## src/rtl/dma_peripheral_port.sv

```systemverilog
// dma_peripheral_port: 8237A-style DMA peripheral endpoint.
// Raises DREQ for a local device, answers DACK with IOR_N/IOW_N strobes and
// buffers bytes in a small FIFO between the DMA bus and local valid/ready streams.
module dma_peripheral_port #(
  parameter int unsigned DEPTH = 8,
  parameter int unsigned DW    = 8
) (
  input  logic          CLK,
  input  logic          RESET,
  input  logic          arm,
  input  logic          dir,
  output logic          DREQ,
  input  logic          DACK,
  input  logic          IOR_N,
  input  logic          IOW_N,
  input  logic          EOP_N,
  input  logic [DW-1:0] DB_in,
  output logic [DW-1:0] DB_out,
  output logic          DB_oe,
  input  logic          s_valid,
  input  logic [DW-1:0] s_data,
  output logic          s_ready,
  output logic          m_valid,
  output logic [DW-1:0] m_data,
  input  logic          m_ready,
  output logic          done,
  output logic [15:0]   xfer_count
);

  localparam int unsigned PW = $clog2(DEPTH);
  localparam int unsigned CW = $clog2(DEPTH + 1);

  typedef enum logic [1:0] {IDLE, REQ, ACK, RECOVER} state_t;

  state_t          state_q, state_d;
  logic            dreq_q, dreq_d;
  logic            stb_q, stb_d;
  logic [DW-1:0]   hold_q, hold_d;
  logic            arm_q;
  logic            done_q, done_d;
  logic [15:0]     xfer_q, xfer_d;
  logic [CW-1:0]   cnt_q, cnt_d;
  logic [PW-1:0]   wr_ptr_q, wr_ptr_d;
  logic [PW-1:0]   rd_ptr_q, rd_ptr_d;
  logic            s_ready_q, s_ready_d;
  logic            m_valid_q, m_valid_d;
  logic [DW-1:0]   m_data_q, m_data_d;
  logic [DW-1:0]   mem_q [DEPTH];

  logic            stb_low, release_c, full, empty, req_cond, arm_rise;
  logic            push, pop;
  logic [DW-1:0]   push_data, head_d;

  // Bus strobe decode and FIFO occupancy flags
  always_comb begin
    stb_low   = dir ? !IOW_N : !IOR_N;
    release_c = stb_q && !stb_low;
    full      = (cnt_q == CW'(DEPTH));
    empty     = (cnt_q == CW'(0));
    req_cond  = arm && !done_q && (dir ? !full : !empty);
    arm_rise  = arm && !arm_q;
  end

  // Route FIFO push/pop between the bus side and the local stream by direction
  always_comb begin
    push      = 1'b0;
    pop       = 1'b0;
    push_data = s_data;
    if (!dir) begin
      push = s_valid && s_ready_q && !full;
      pop  = release_c && !empty;
    end else begin
      push      = release_c && !full;
      push_data = hold_q;
      pop       = m_valid_q && m_ready && !empty;
    end
  end

  // FIFO pointer/count update and next head value for the registered sink port
  always_comb begin
    cnt_d    = cnt_q;
    wr_ptr_d = wr_ptr_q;
    rd_ptr_d = rd_ptr_q;
    if (push) wr_ptr_d = wr_ptr_q + PW'(1);
    if (pop)  rd_ptr_d = rd_ptr_q + PW'(1);
    case ({push, pop})
      2'b10:   cnt_d = cnt_q + CW'(1);
      2'b01:   cnt_d = cnt_q - CW'(1);
      default: cnt_d = cnt_q;
    endcase
    head_d    = (push && (rd_ptr_d == wr_ptr_q)) ? push_data : mem_q[rd_ptr_d];
    m_valid_d = dir && (cnt_d != CW'(0));
    m_data_d  = m_valid_d ? head_d : '0;
    s_ready_d = !dir && (cnt_d != CW'(DEPTH));
  end

  // Handshake FSM: next state, strobe tracking and write-data hold capture
  always_comb begin
    state_d = state_q;
    stb_d   = 1'b0;
    hold_d  = hold_q;
    case (state_q)
      IDLE: begin
        if (req_cond) state_d = REQ;
      end
      REQ: begin
        if (DACK)           state_d = ACK;
        else if (!req_cond) state_d = IDLE;
      end
      ACK: begin
        if (release_c) begin
          state_d = RECOVER;
        end else if (!DACK) begin
          state_d = RECOVER;
        end else begin
          stb_d = stb_low;
          if (dir && !IOW_N) hold_d = DB_in;
        end
      end
      RECOVER: begin
        if (!DACK) state_d = IDLE;
      end
      default: state_d = IDLE;
    endcase
    dreq_d = (state_d == REQ);
  end

  // Terminal-count flag and byte counter, both cleared on a fresh arm
  always_comb begin
    done_d = done_q;
    xfer_d = xfer_q;
    if (arm_rise) begin
      done_d = 1'b0;
      xfer_d = 16'd0;
    end else begin
      if (DACK && !EOP_N) done_d = 1'b1;
      if (release_c)      xfer_d = xfer_q + 16'd1;
    end
  end

  // State registers
  always_ff @(posedge CLK or posedge RESET) begin
    if (RESET) begin
      state_q   <= IDLE;
      dreq_q    <= 1'b0;
      stb_q     <= 1'b0;
      hold_q    <= '0;
      arm_q     <= 1'b0;
      done_q    <= 1'b0;
      xfer_q    <= 16'd0;
      cnt_q     <= '0;
      wr_ptr_q  <= '0;
      rd_ptr_q  <= '0;
      s_ready_q <= 1'b0;
      m_valid_q <= 1'b0;
      m_data_q  <= '0;
    end else begin
      state_q   <= state_d;
      dreq_q    <= dreq_d;
      stb_q     <= stb_d;
      hold_q    <= hold_d;
      arm_q     <= arm;
      done_q    <= done_d;
      xfer_q    <= xfer_d;
      cnt_q     <= cnt_d;
      wr_ptr_q  <= wr_ptr_d;
      rd_ptr_q  <= rd_ptr_d;
      s_ready_q <= s_ready_d;
      m_valid_q <= m_valid_d;
      m_data_q  <= m_data_d;
    end
  end

  // FIFO storage; contents are only meaningful between the pointers
  always_ff @(posedge CLK) begin
    if (push) mem_q[wr_ptr_q] <= push_data;
  end

  // Bus drive is combinational so it collapses immediately on reset or strobe release
  always_comb begin
    DB_oe  = DACK && !IOR_N && !dir && (state_q == ACK);
    DB_out = (DB_oe && !empty) ? mem_q[rd_ptr_q] : '0;
  end

  assign DREQ       = dreq_q;
  assign s_ready    = s_ready_q;
  assign m_valid    = m_valid_q;
  assign m_data     = m_data_q;
  assign done       = done_q;
  assign xfer_count = xfer_q;

endmodule

```

## config.mk

```make
export PLATFORM = asap7
export DESIGN_NAME = dma_peripheral_port
export DESIGN_NICKNAME = d
export VERILOG_FILES = /design/src/rtl/dma_peripheral_port.sv
export SDC_FILE = /design/constraint.sdc
export NUM_CORES = 1
export LEC_CHECK = 0
export CAP_MARGIN = 30
export CORE_MARGIN = 1
export CORE_UTILIZATION = 25
export CORNER = WC
export DETAILED_ROUTE_END_ITERATION = 8
export DONT_BUFFER_PORTS = 1
export PLACE_DENSITY = 0.48
export SYNTH_ARGS = -nofsm -noshare
export SYNTH_HDL_FRONTEND = slang
export SYNTH_SLANG_ARGS = --single-unit
```

## constraint.sdc

```tcl
# times in ps, capacitances in fF
create_clock -name CLK -period 1640 [get_ports CLK]
set_input_delay 328 -clock CLK [delete_from_list [all_inputs] [get_ports CLK]]
set_output_delay 328 -clock CLK [all_outputs]
set_load 2 [all_outputs]
```

==> results of run 1 <==
==> worst max-delay path: stages (launching register included) <==
cell                     delay, ps
DFFASRHQNx1_ASAP7_75t_R        187
INVx1_ASAP7_75t_R              143
OA211x2_ASAP7_75t_R            104
OR3x1_ASAP7_75t_R               50
OA211x2_ASAP7_75t_R             65
==> final timing paths <==
kind,from,to,slack (ps),depth (start not counted)
worst max register to register,cnt_q[0],m_data[3],808,10
worst min-delay path,mem_q[7][7],mem_q[7][7],98,2
max in group asynchronous,RESET,hold_q[5],1238,2
worst max-delay path,rd_ptr_q[1],DB_out[7],635,4
worst min register to register,mem_q[7][7],mem_q[7][7],98,2
min in group asynchronous,RESET,xfer_count[5],207,1
==> synthesized netlist by cell type, types with 2 or more instances <==
cell type | count | area [um2]
XNOR2x2_ASAP7_75t_R | 13 | 2.08
INVx3_ASAP7_75t_R | 2 | 0.146
NAND3x1_ASAP7_75t_R | 2 | 0.321
NAND2x1_ASAP7_75t_R | 159 | 13.9
INVx1_ASAP7_75t_R | 75 | 3.28
AND3x1_ASAP7_75t_R | 21 | 1.84
BUFx3_ASAP7_75t_R | 7 | 0.612
AO33x2_ASAP7_75t_R | 9 | 1.31
NOR2x1_ASAP7_75t_R | 10 | 0.875
AO32x1_ASAP7_75t_R | 2 | 0.233
OR4x1_ASAP7_75t_R | 12 | 1.22
OR5x1_ASAP7_75t_R | 2 | 0.233
BUFx2_ASAP7_75t_R | 42 | 3.06
AND2x2_ASAP7_75t_R | 10 | 0.875
DFFHQNx1_ASAP7_75t_R | 64 | 18.7
BUFx6f_ASAP7_75t_R | 6 | 0.875
BUFx12f_ASAP7_75t_R | 3 | 0.787
OAI21x1_ASAP7_75t_R | 14 | 1.63
DFFASRHQNx1_ASAP7_75t_R | 50 | 19.0
OR3x1_ASAP7_75t_R | 50 | 4.37
OA211x2_ASAP7_75t_R | 58 | 6.77
OA21x2_ASAP7_75t_R | 78 | 7.96
OR2x2_ASAP7_75t_R | 7 | 0.612
AOI211x1_ASAP7_75t_R | 2 | 0.350
XOR2x2_ASAP7_75t_R | 3 | 0.481
AO21x1_ASAP7_75t_R | 10 | 0.875
==> cell type report <==
cell class	count	area (um2)
Clock buffer	25	5.99
Tap cell	142	4.14
Fill cell	1659	269
Multi-Input combinational cell	470	47.2
Sequential cell	114	37.6
Inverter	78	3.59
Tie cell	50	2.19
Clock inverter	7	0.554
Timing Repair Buffer	4	0.335
==> power by group <==
| part | leakage [nW] | internal [mW] | switching, mW |
|---|---|---|---|
| Combinational | 580 | 0.0829 | 0.0712 |
| Sequential | 324 | 0.101 | 0.0294 |
| Clock | 136 | 0.0627 | 0.0296 |
| Total | 1040 | 0.247 | 0.130 |
==> cell families (layout without fill, tap and decap cells) <==
group                      after synthesis  after routing  synth area share, %
DFF                                    114            114                 40.1
adders and majority gates                1              1                0.218
buffers and inverters                  136            114                 9.50
AOI/OAI and AO/OA                      174            174                 20.5
other                                    1             50               0.0466
and+or+nand+nor                        278            278                 26.7
xor gates and xnor gates                17             17                 2.92
==> sequential cells by signal, indices dropped and copies added, names as in the netlist <==
| register | flops |
|---|---|
| done | 1 |
| m_valid | 1 |
| hold_q | 8 |
| rd_ptr_q | 3 |
| arm_q | 1 |
| state_q | 2 |
| wr_ptr_q | 3 |
| m_data | 8 |
| cnt_q | 4 |
| xfer_count | 16 |
| DREQ | 1 |
| mem_q | 64 |
| stb_q | 1 |
| s_ready | 1 |
==> through the flow <==
stage / instances / cell area, um2 / hold slack (ps)
CTS: 890 / 102 / 98.4
global route: 890 / 102 / 101
finish: 890 / 102 / 97.9
detailed placement: 858 / 95.1 / 97.3
floorplan: 770 / 95.9 / 90.2
global placement: 858 / 95.1 / 97.5
==> metal layers <==
metal	routed length (um)	up-vias	part of all wire, %	track usage (%)
M7	0	-	0	0
M6	0	0	0	0
M5	60	0	2.7	1.52
M4	179	58	8.0	2.20
M3	983	323	44	10.6
M2	1010	3586	45	14.8
M1	-	2385	-	-
==> impl_metrics.py, run 1 <==
metrics = {
    "clock_network": {
        "cts.htree.levels": 4,
        "numCtsBuffers": 17,
        "clk_path_buf_depth": 2,
        "post-cts-setup-buffer-count": 0,
        "clkLatencyLatePin_ps": 125,
        "cts_resized": 0,
        "cts_hold_repair.buffers": 0,
        "register_clock_pin_slew_on_the_reported_worst_setup_and_hold_paths_ps": 23,
        "tritoncts": "built",
        "clockRootBuffer": "BUFx4_ASAP7_75t_R",
        "tritoncts_num_sinks": 114,
    },
    "die": {
        "die_width_um": 21.4,
        "floorplan.core_area_um2": 371,
        "floorplan.initialDensity_pct": 25.3,
        "row_count": 71,
        "die-area_um2": 457,
        "floorplan.io_pins": 63,
        "die_y_um": 21.4,
    },
    "logic_synthesis": {
        "postSynthCellCount": 721,
        "synth_cell_type_count": 36,
        "postSynth.asyncResetShare_pct": 43.9,
        "synth_seq_area_share_pct": 40.1,
        "syn_avg_cell_area_um2": 0.130,
        "synth_seq_cells": 114,
        "syn_area_um2": 93.8,
        "yosysWarningCount": 1,
        "dominantRegCellSynth": "DFFHQNx1_ASAP7_75t_R",
    },
    "sta": {
        "finalWorstPathRequiredPeriod_ps": 1005,
        "timing_max_transition_violations_final": 0,
        "tightest_slew_ps": 264,
        "fmaxAchievable_mhz": 995,
        "rsz0062_at_grt": "false",
        "hold_violations": 0,
        "layout_setup_ws_ps": 635,
        "share_of_the_clock_period_used_by_the_worst_path_after_layout_pct": 61.3,
        "setup-violations-final": 0,
        "slew_headroom_pct": 17.6,
        "timing.setup.tns_ps": 0,
        "fin_worst_skew_ps": 8.06,
    },
    "critical_path": {
        "cp_data_arrival_time_ps": 677,
        "timing.critical_path.from_type": "register",
        "path_class": "register to output port",
        "timing.critical_path.required_ps": 1312,
        "path_max_fanout": 21,
        "endpoint_kind": "output port",
    },
    "pwr": {
        "total_power_mw": 0.378,
        "leakage_nw": 1040,
        "ir_worst_vdd_mv": 0.875,
        "total_power_divided_by_cell_area_mw_per_mm2": 3720,
    },
    "routing": {
        "route.vias.total": 6352,
        "drc": 0,
        "detailedRoute.firstPassIterationCount": 3,
        "via_per_inst": 7.14,
        "dr.first_iter.drc_count": 170,
        "antenna_left": 0,
        "drt_wl_total_um": 2240,
        "routed_wire_length_per_instance_um": 2.51,
    },
    "hold_path": {
        "worstHoldPathType": "register to register",
    },
    "grt": {
        "grt_pass1_wl_um": 3290,
        "grt.total_usage_pct": 5.92,
        "grt_remaining_overflow": 0,
        "grt_pass1_vias": 5518,
        "grt_max_degree": 61,
    },
    "layout": {
        "final_cell_mix": "159 x NAND2x1_ASAP7_75t_R, 78 x OA21x2_ASAP7_75t_R, 75 x INVx1_ASAP7_75t_R",
        "area_growth_pct": 8.36,
        "num_antenna_cells": 0,
        "utilization_pct": 27.4,
        "fin_nets": 762,
        "layout_commonest_cell": "NAND2x1_ASAP7_75t_R",
        "final_layout_size_suffix_gt1_share_pct": 29.4,
    },
    "run": {
        "cap_viol_max_count": 0,
    },
    "outcome": {
        "outcome": "complete, no violations",
    },
    "placed_design": {
        "gpl.final_weighted_congestion": 0.546,
        "detailedPlacementHpwl_um": 1590,
        "dp_worst_setup_slack_ps": 592,
        "io_buffers": 0,
    },
}
Note: power is estimated with default switching activity, not from simulation.
==> run 2, diff against run 1 <==
--- a/config.mk
+++ b/config.mk
@@ -11,7 +11,7 @@
 export CORNER = WC
 export DETAILED_ROUTE_END_ITERATION = 8
 export DONT_BUFFER_PORTS = 1
-export PLACE_DENSITY = 0.48
+export PLACE_DENSITY = 0.49
 export SYNTH_ARGS = -nofsm -noshare
 export SYNTH_HDL_FRONTEND = slang
 export SYNTH_SLANG_ARGS = --single-unit
==> constraint.sdc (replaced) <==
# times in ps, capacitances in fF
create_clock -name CLK -period 860 [get_ports CLK]
set_input_delay 172 -clock CLK [delete_from_list [all_inputs] [get_ports CLK]]
set_output_delay 172 -clock CLK [all_outputs]
set_load 2 [all_outputs]
==> run 2 against run 1 <==
Sequential cell count is the same. Via count grew 1.9%. Non-clock buffer count grew 4. Wire length rose by 0.72%. Clock skew grew 0.11 ps. Setup slack worse by 580 ps. Global-route usage grew 0.089 points. Sequential power is 86% higher. Clock-buffer cell count decreased by 3. Highest routed layer unchanged.
==> impl_metrics.py, run 2 (synthesized netlist as in run 1, its figures left out) <==
metrics = {
    "clock_network": {
        "tritoncts_num_sinks": 114,
        "cts_resized": 0,
        "clk_path_buf_depth": 2,
        "register_clock_pin_slew_on_the_reported_worst_setup_and_hold_paths_ps": 23,
        "clockRootBuffer": "BUFx4_ASAP7_75t_R",
        "tritoncts": "built",
        "post-cts-setup-buffer-count": 0,
        "clkLatencyLatePin_ps": 125,
        "numCtsBuffers": 17,
        "cts_hold_repair.buffers": 0,
        "cts.htree.levels": 4,
    },
    "placed_design": {
        "gpl.final_weighted_congestion": 0.562,
        "dp_worst_setup_slack_ps": 118,
        "detailedPlacementHpwl_um": 1580,
        "dpl_cell_area_um2": 95.4,
        "io_buffers": 0,
        "place.detailed.instances": 862,
    },
    "die": {
        "die-area_um2": 457,
        "floorplan.core_area_um2": 371,
        "floorplan.io_pins": 63,
        "die_width_um": 21.4,
        "row_count": 71,
        "die_y_um": 21.4,
        "floorplan.initialDensity_pct": 25.3,
    },
    "routing": {
        "routed_wire_length_per_instance_um": 2.52,
        "route.vias.total": 6473,
        "antenna_left": 0,
        "dr.first_iter.drc_count": 169,
        "drt_wl_total_um": 2250,
        "drc": 0,
        "via_per_inst": 7.24,
        "detailedRoute.firstPassIterationCount": 4,
    },
    "layout": {
        "fin_nets": 766,
        "num_antenna_cells": 0,
        "layout.cells.non_filler": 894,
        "flip_flop_count_of_the_largest_register_after_layout": 64,
        "postLayoutCellArea_um2": 102,
        "final_cell_mix": "159 x NAND2x1_ASAP7_75t_R, 78 x OA21x2_ASAP7_75t_R, 74 x INVx1_ASAP7_75t_R",
        "final_layout_size_suffix_gt1_share_pct": 29.9,
        "regMostFlops": "mem_q",
        "area_growth_pct": 8.35,
        "layout_commonest_cell": "NAND2x1_ASAP7_75t_R",
        "utilization_pct": 27.4,
    },
    "pwr": {
        "power_frac_comb_pct": 42.8,
        "power.share.switching_pct": 35.9,
        "switching_power_mw": 0.252,
        "leakage_nw": 1030,
        "total_power_divided_by_cell_area_mw_per_mm2": 6930,
        "clock_power_share_pct": 22.4,
        "ir_worst_vdd_mv": 1.45,
        "total_power_mw": 0.704,
        "seq_power_share_pct": 34.7,
        "power.internal_mw": 0.450,
    },
    "sta": {
        "layout_setup_ws_ps": 58.2,
        "rsz0062_at_grt": "false",
        "timing_max_transition_violations_final": 0,
        "share_of_the_clock_period_used_by_the_worst_path_after_layout_pct": 93.2,
        "slew_headroom_pct": 18.2,
        "hold_violations": 0,
        "setup-violations-final": 0,
        "fin_worst_skew_ps": 8.17,
        "tightest_slew_ps": 262,
        "fin_hold_ws_ps": 21.7,
        "timing.setup.tns_ps": 0,
        "fmaxAchievable_mhz": 1250,
        "finalWorstPathRequiredPeriod_ps": 802,
    },
    "hold_path": {
        "whs_path_depth": 0,
        "hold_ep": "arm_q",
        "worstHoldPathType": "primary input to register",
        "min-delay-start": "arm",
    },
    "grt": {
        "grt_pass1_vias": 5538,
        "grt_remaining_overflow": 0,
        "grt_max_degree": 62,
        "grt_pass1_wl_um": 3320,
        "grt.total_usage_pct": 6.01,
    },
    "run": {
        "cap_viol_max_count": 0,
    },
    "critical_path": {
        "worst_r2r_endpoint": "m_data[5]",
        "rr_worst_depth": 9,
        "endpoint_kind": "output port",
        "timing.rr.start": "cnt_q[0]",
        "path_class": "register to output port",
        "cp_data_arrival_time_ps": 630,
        "reg2reg_setup_slack_ps": 156,
        "timing.critical_path.from_type": "register",
        "path_max_fanout": 16,
        "timing.critical_path.required_ps": 688,
    },
    "outcome": {
        "outcome": "complete, no violations",
    },
}
run 2: worst max path at each step:
stage	from	depth (start not counted)	slack, ps	endpoint
finish	rd_ptr_q[1]	4	58	DB_out[7]
global route	rd_ptr_q[1]	4	38	DB_out[7]
CTS	rd_ptr_q[1]	4	61	DB_out[7]
detailed placement	dir	11	118	m_data[7]
global placement	dir	11	127	m_data[5]
floorplan	dir	15	86	m_data[4]
run 2: critical path, cell delays in order (launching register included):
cell,delay (ps)
DFFASRHQNx1_ASAP7_75t_R,158
INVx1_ASAP7_75t_R,128
OA211x2_ASAP7_75t_R,101
OR3x1_ASAP7_75t_R,49
OA211x2_ASAP7_75t_R,66
run 2: layer usage:
metal / GRT usage (%) / wire (um) / up-vias
M1: - / - / 2393
M2: 15.1 / 1010 / 3703
M3: 10.7 / 997 / 319
M4: 2.14 / 183 / 58
M5: 1.62 / 56 / 0
M6: 0 / 0 / 0
M7: 0 / 0 / -
run 2: power by group through the flow:
stage / registers, mW / clock network, mW / logic [mW]
6_report: 0.244 / 0.158 / 0.301
4_1_cts: 0.245 / 0.161 / 0.301
3_5_place_dp: 0.248 / 0 / 0.300
5_1_grt: 0.249 / 0.165 / 0.316
3_3_place_gp: 0.249 / 0 / 0.299
2_1_floorplan: 0.232 / 0 / 0.304
run 2: layout make-up:
type	count	area (um2)
Sequential cell	114	37.6
Timing Repair Buffer	8	0.642
Inverter	78	3.59
Fill cell	1691	269
Clock inverter	10	1.40
Tie cell	50	2.19
Multi-Input combinational cell	470	47.2
Tap cell	142	4.14
Clock buffer	22	4.83
==> run 3, diff against run 2 <==
--- a/config.mk
+++ b/config.mk
@@ -6,6 +6,7 @@
 export NUM_CORES = 1
 export LEC_CHECK = 0
 export CAP_MARGIN = 30
+export CORE_ASPECT_RATIO = 0.9
 export CORE_MARGIN = 1
 export CORE_UTILIZATION = 25
 export CORNER = WC
==> constraint.sdc (replaced) <==
# times in ps, capacitances in fF
create_clock -name CLK -period 860 [get_ports CLK]
set_input_delay 86 -clock CLK [delete_from_list [all_inputs] [get_ports CLK]]
set_output_delay 86 -clock CLK [all_outputs]
set_load 2 [all_outputs]
==> run 3 against run 2 <==
Sequential share of layout area shrank 0.66 points. Combinational power rose by 3%. Core utilization increased by 0.68 points. Clock skew is 1.5 ps higher. Largest power group unchanged. Sequential cell count did not move. Critical path type is now register to register. Highest routed layer unchanged. Setup slack improved by 87 ps.
==> impl_metrics.py, run 3 (synthesized netlist as in run 1, its figures left out) <==
metrics = {
    "clock_network": {
        "post-cts-setup-buffer-count": 0,
        "clockRootBuffer": "BUFx4_ASAP7_75t_R",
        "numCtsBuffers": 17,
        "tritoncts_num_sinks": 114,
        "cts_hold_repair.buffers": 28,
        "clkLatencyLatePin_ps": 126,
        "register_clock_pin_slew_on_the_reported_worst_setup_and_hold_paths_ps": 22,
        "cts_resized": 0,
        "tritoncts": "built",
        "clk_path_buf_depth": 2,
        "cts.htree.levels": 4,
    },
    "layout": {
        "layout_commonest_cell": "NAND2x1_ASAP7_75t_R",
        "fillerInstances": 1708,
        "area_of_combinational_cells_with_multiple_inputs_um2": 47.2,
        "area_growth_pct": 10.3,
        "final_layout_size_suffix_gt1_share_pct": 32.4,
        "regMostFlops": "mem_q",
        "utilization_pct": 28.1,
        "sequential_cell_area_um2": 37.6,
        "num_antenna_cells": 0,
        "flip_flop_count_of_the_largest_register_after_layout": 64,
        "final_cell_mix": "159 x NAND2x1_ASAP7_75t_R, 78 x OA21x2_ASAP7_75t_R, 74 x INVx1_ASAP7_75t_R",
        "fin_nets": 794,
    },
    "grt": {
        "grt.total_usage_pct": 5.77,
        "grt_pass1_wl_um": 3230,
        "grt_remaining_overflow": 0,
        "grt_max_degree": 62,
        "grt_pass1_vias": 5678,
    },
    "sta": {
        "fin_worst_skew_ps": 9.66,
        "layout_setup_ws_ps": 145,
        "setup-violations-final": 0,
        "timing_max_transition_violations_final": 0,
        "hold_violations": 0,
        "timing.setup.tns_ps": 0,
        "finalWorstPathRequiredPeriod_ps": 715,
        "fmaxAchievable_mhz": 1400,
        "rsz0062_at_grt": "false",
        "slew_headroom_pct": 25.4,
        "tightest_slew_ps": 239,
        "share_of_the_clock_period_used_by_the_worst_path_after_layout_pct": 83.1,
        "fin_hold_ws_ps": 7.98,
    },
    "routing": {
        "dr.first_iter.drc_count": 95,
        "drc": 0,
        "antenna_left": 0,
        "detailedRoute.firstPassIterationCount": 4,
        "route.vias.total": 6438,
        "routed_wire_length_per_instance_um": 2.34,
        "drt_wl_total_um": 2140,
        "via_per_inst": 7.04,
    },
    "pwr": {
        "leakage_nw": 1060,
        "total_power_mw": 0.719,
        "total_power_divided_by_cell_area_mw_per_mm2": 6940,
        "ir_worst_vdd_mv": 1.63,
    },
    "die": {
        "floorplan.io_pins": 63,
        "floorplan.core_area_um2": 368,
        "die_y_um": 20.4,
        "row_count": 67,
        "die_width_um": 22.4,
        "die-area_um2": 457,
        "floorplan.initialDensity_pct": 25.5,
    },
    "run": {
        "cap_viol_max_count": 0,
    },
    "critical_path": {
        "timing.critical_path.from_type": "register",
        "cp_data_arrival_time_ps": 827,
        "worstSetupStartpoint": "cnt_q[2]",
        "timing.rr.start": "cnt_q[2]",
        "path_class": "register to register",
        "timing.critical_path.required_ps": 972,
        "path_max_fanout": 24,
        "endpoint_kind": "register",
    },
    "placed_design": {
        "detailedPlacementHpwl_um": 1530,
        "io_buffers": 0,
        "dp_worst_setup_slack_ps": 159,
        "gpl.final_weighted_congestion": 0.550,
    },
    "outcome": {
        "outcome": "complete, no violations",
    },
    "hold_path": {
        "worstHoldPathType": "primary input to register",
        "min-delay-start": "dir",
    },
}
==> run 3: final timing paths <==
kind | to | slack (ps) | depth (start not counted)
worst min register to register | mem_q[1][2] | 98 | 2
worst max-delay path | m_data[5] | 145 | 9
min in group asynchronous | xfer_count[13] | 11 | 3
worst max register to register | m_data[5] | 145 | 9
worst min-delay path | s_ready | 8 | 2
max in group asynchronous | hold_q[3] | 773 | 3
==> run 3: cell type report <==
| class | instances | area share (%) |
|---|---|---|
| multi-input cells | 470 | 45.6 |
| flip-flops and latches | 114 | 36.4 |
| clock buffers | 24 | 5.41 |
| well taps | 134 | 3.78 |
| inverters | 78 | 3.47 |
| repair buffers | 36 | 2.61 |
| tie cells | 50 | 2.11 |
| clock inverters | 8 | 0.634 |
==> run 3: metal layers <==
metal / up-vias / track usage, % / routed length (um)
M7: - / 0 / 0
M6: 0 / 0 / 0
M5: 0 / 1.48 / 52
M4: 54 / 1.89 / 174
M3: 298 / 10.1 / 931
M2: 3636 / 14.8 / 980
M1: 2450 / - / -
==> run 3: metrics by stage <==
stage	instances	cell area [um2]
finish	914	103
global route	914	103
CTS	914	103
detailed placement	854	95.2
global placement	854	95.2
floorplan	770	95.9
==> run 3: where the power goes <==
group	switching, mW	total [mW]	internal [mW]
Combinational	0.145	0.310	0.164
Clock	0.0572	0.170	0.112
Sequential	0.0457	0.239	0.193
==> run 3: worst max-delay path, stage by stage, from the launching register on <==
cell and delay, ps:
DFFASRHQNx1_ASAP7_75t_R 112, AND3x1_ASAP7_75t_R 57, AND3x1_ASAP7_75t_R 40, OR3x2_ASAP7_75t_R 56, OR2x2_ASAP7_75t_R 116, BUFx3_ASAP7_75t_R 104
NAND2x1_ASAP7_75t_R 24, AO33x2_ASAP7_75t_R 71, OR4x1_ASAP7_75t_R 59, OA211x2_ASAP7_75t_R 54
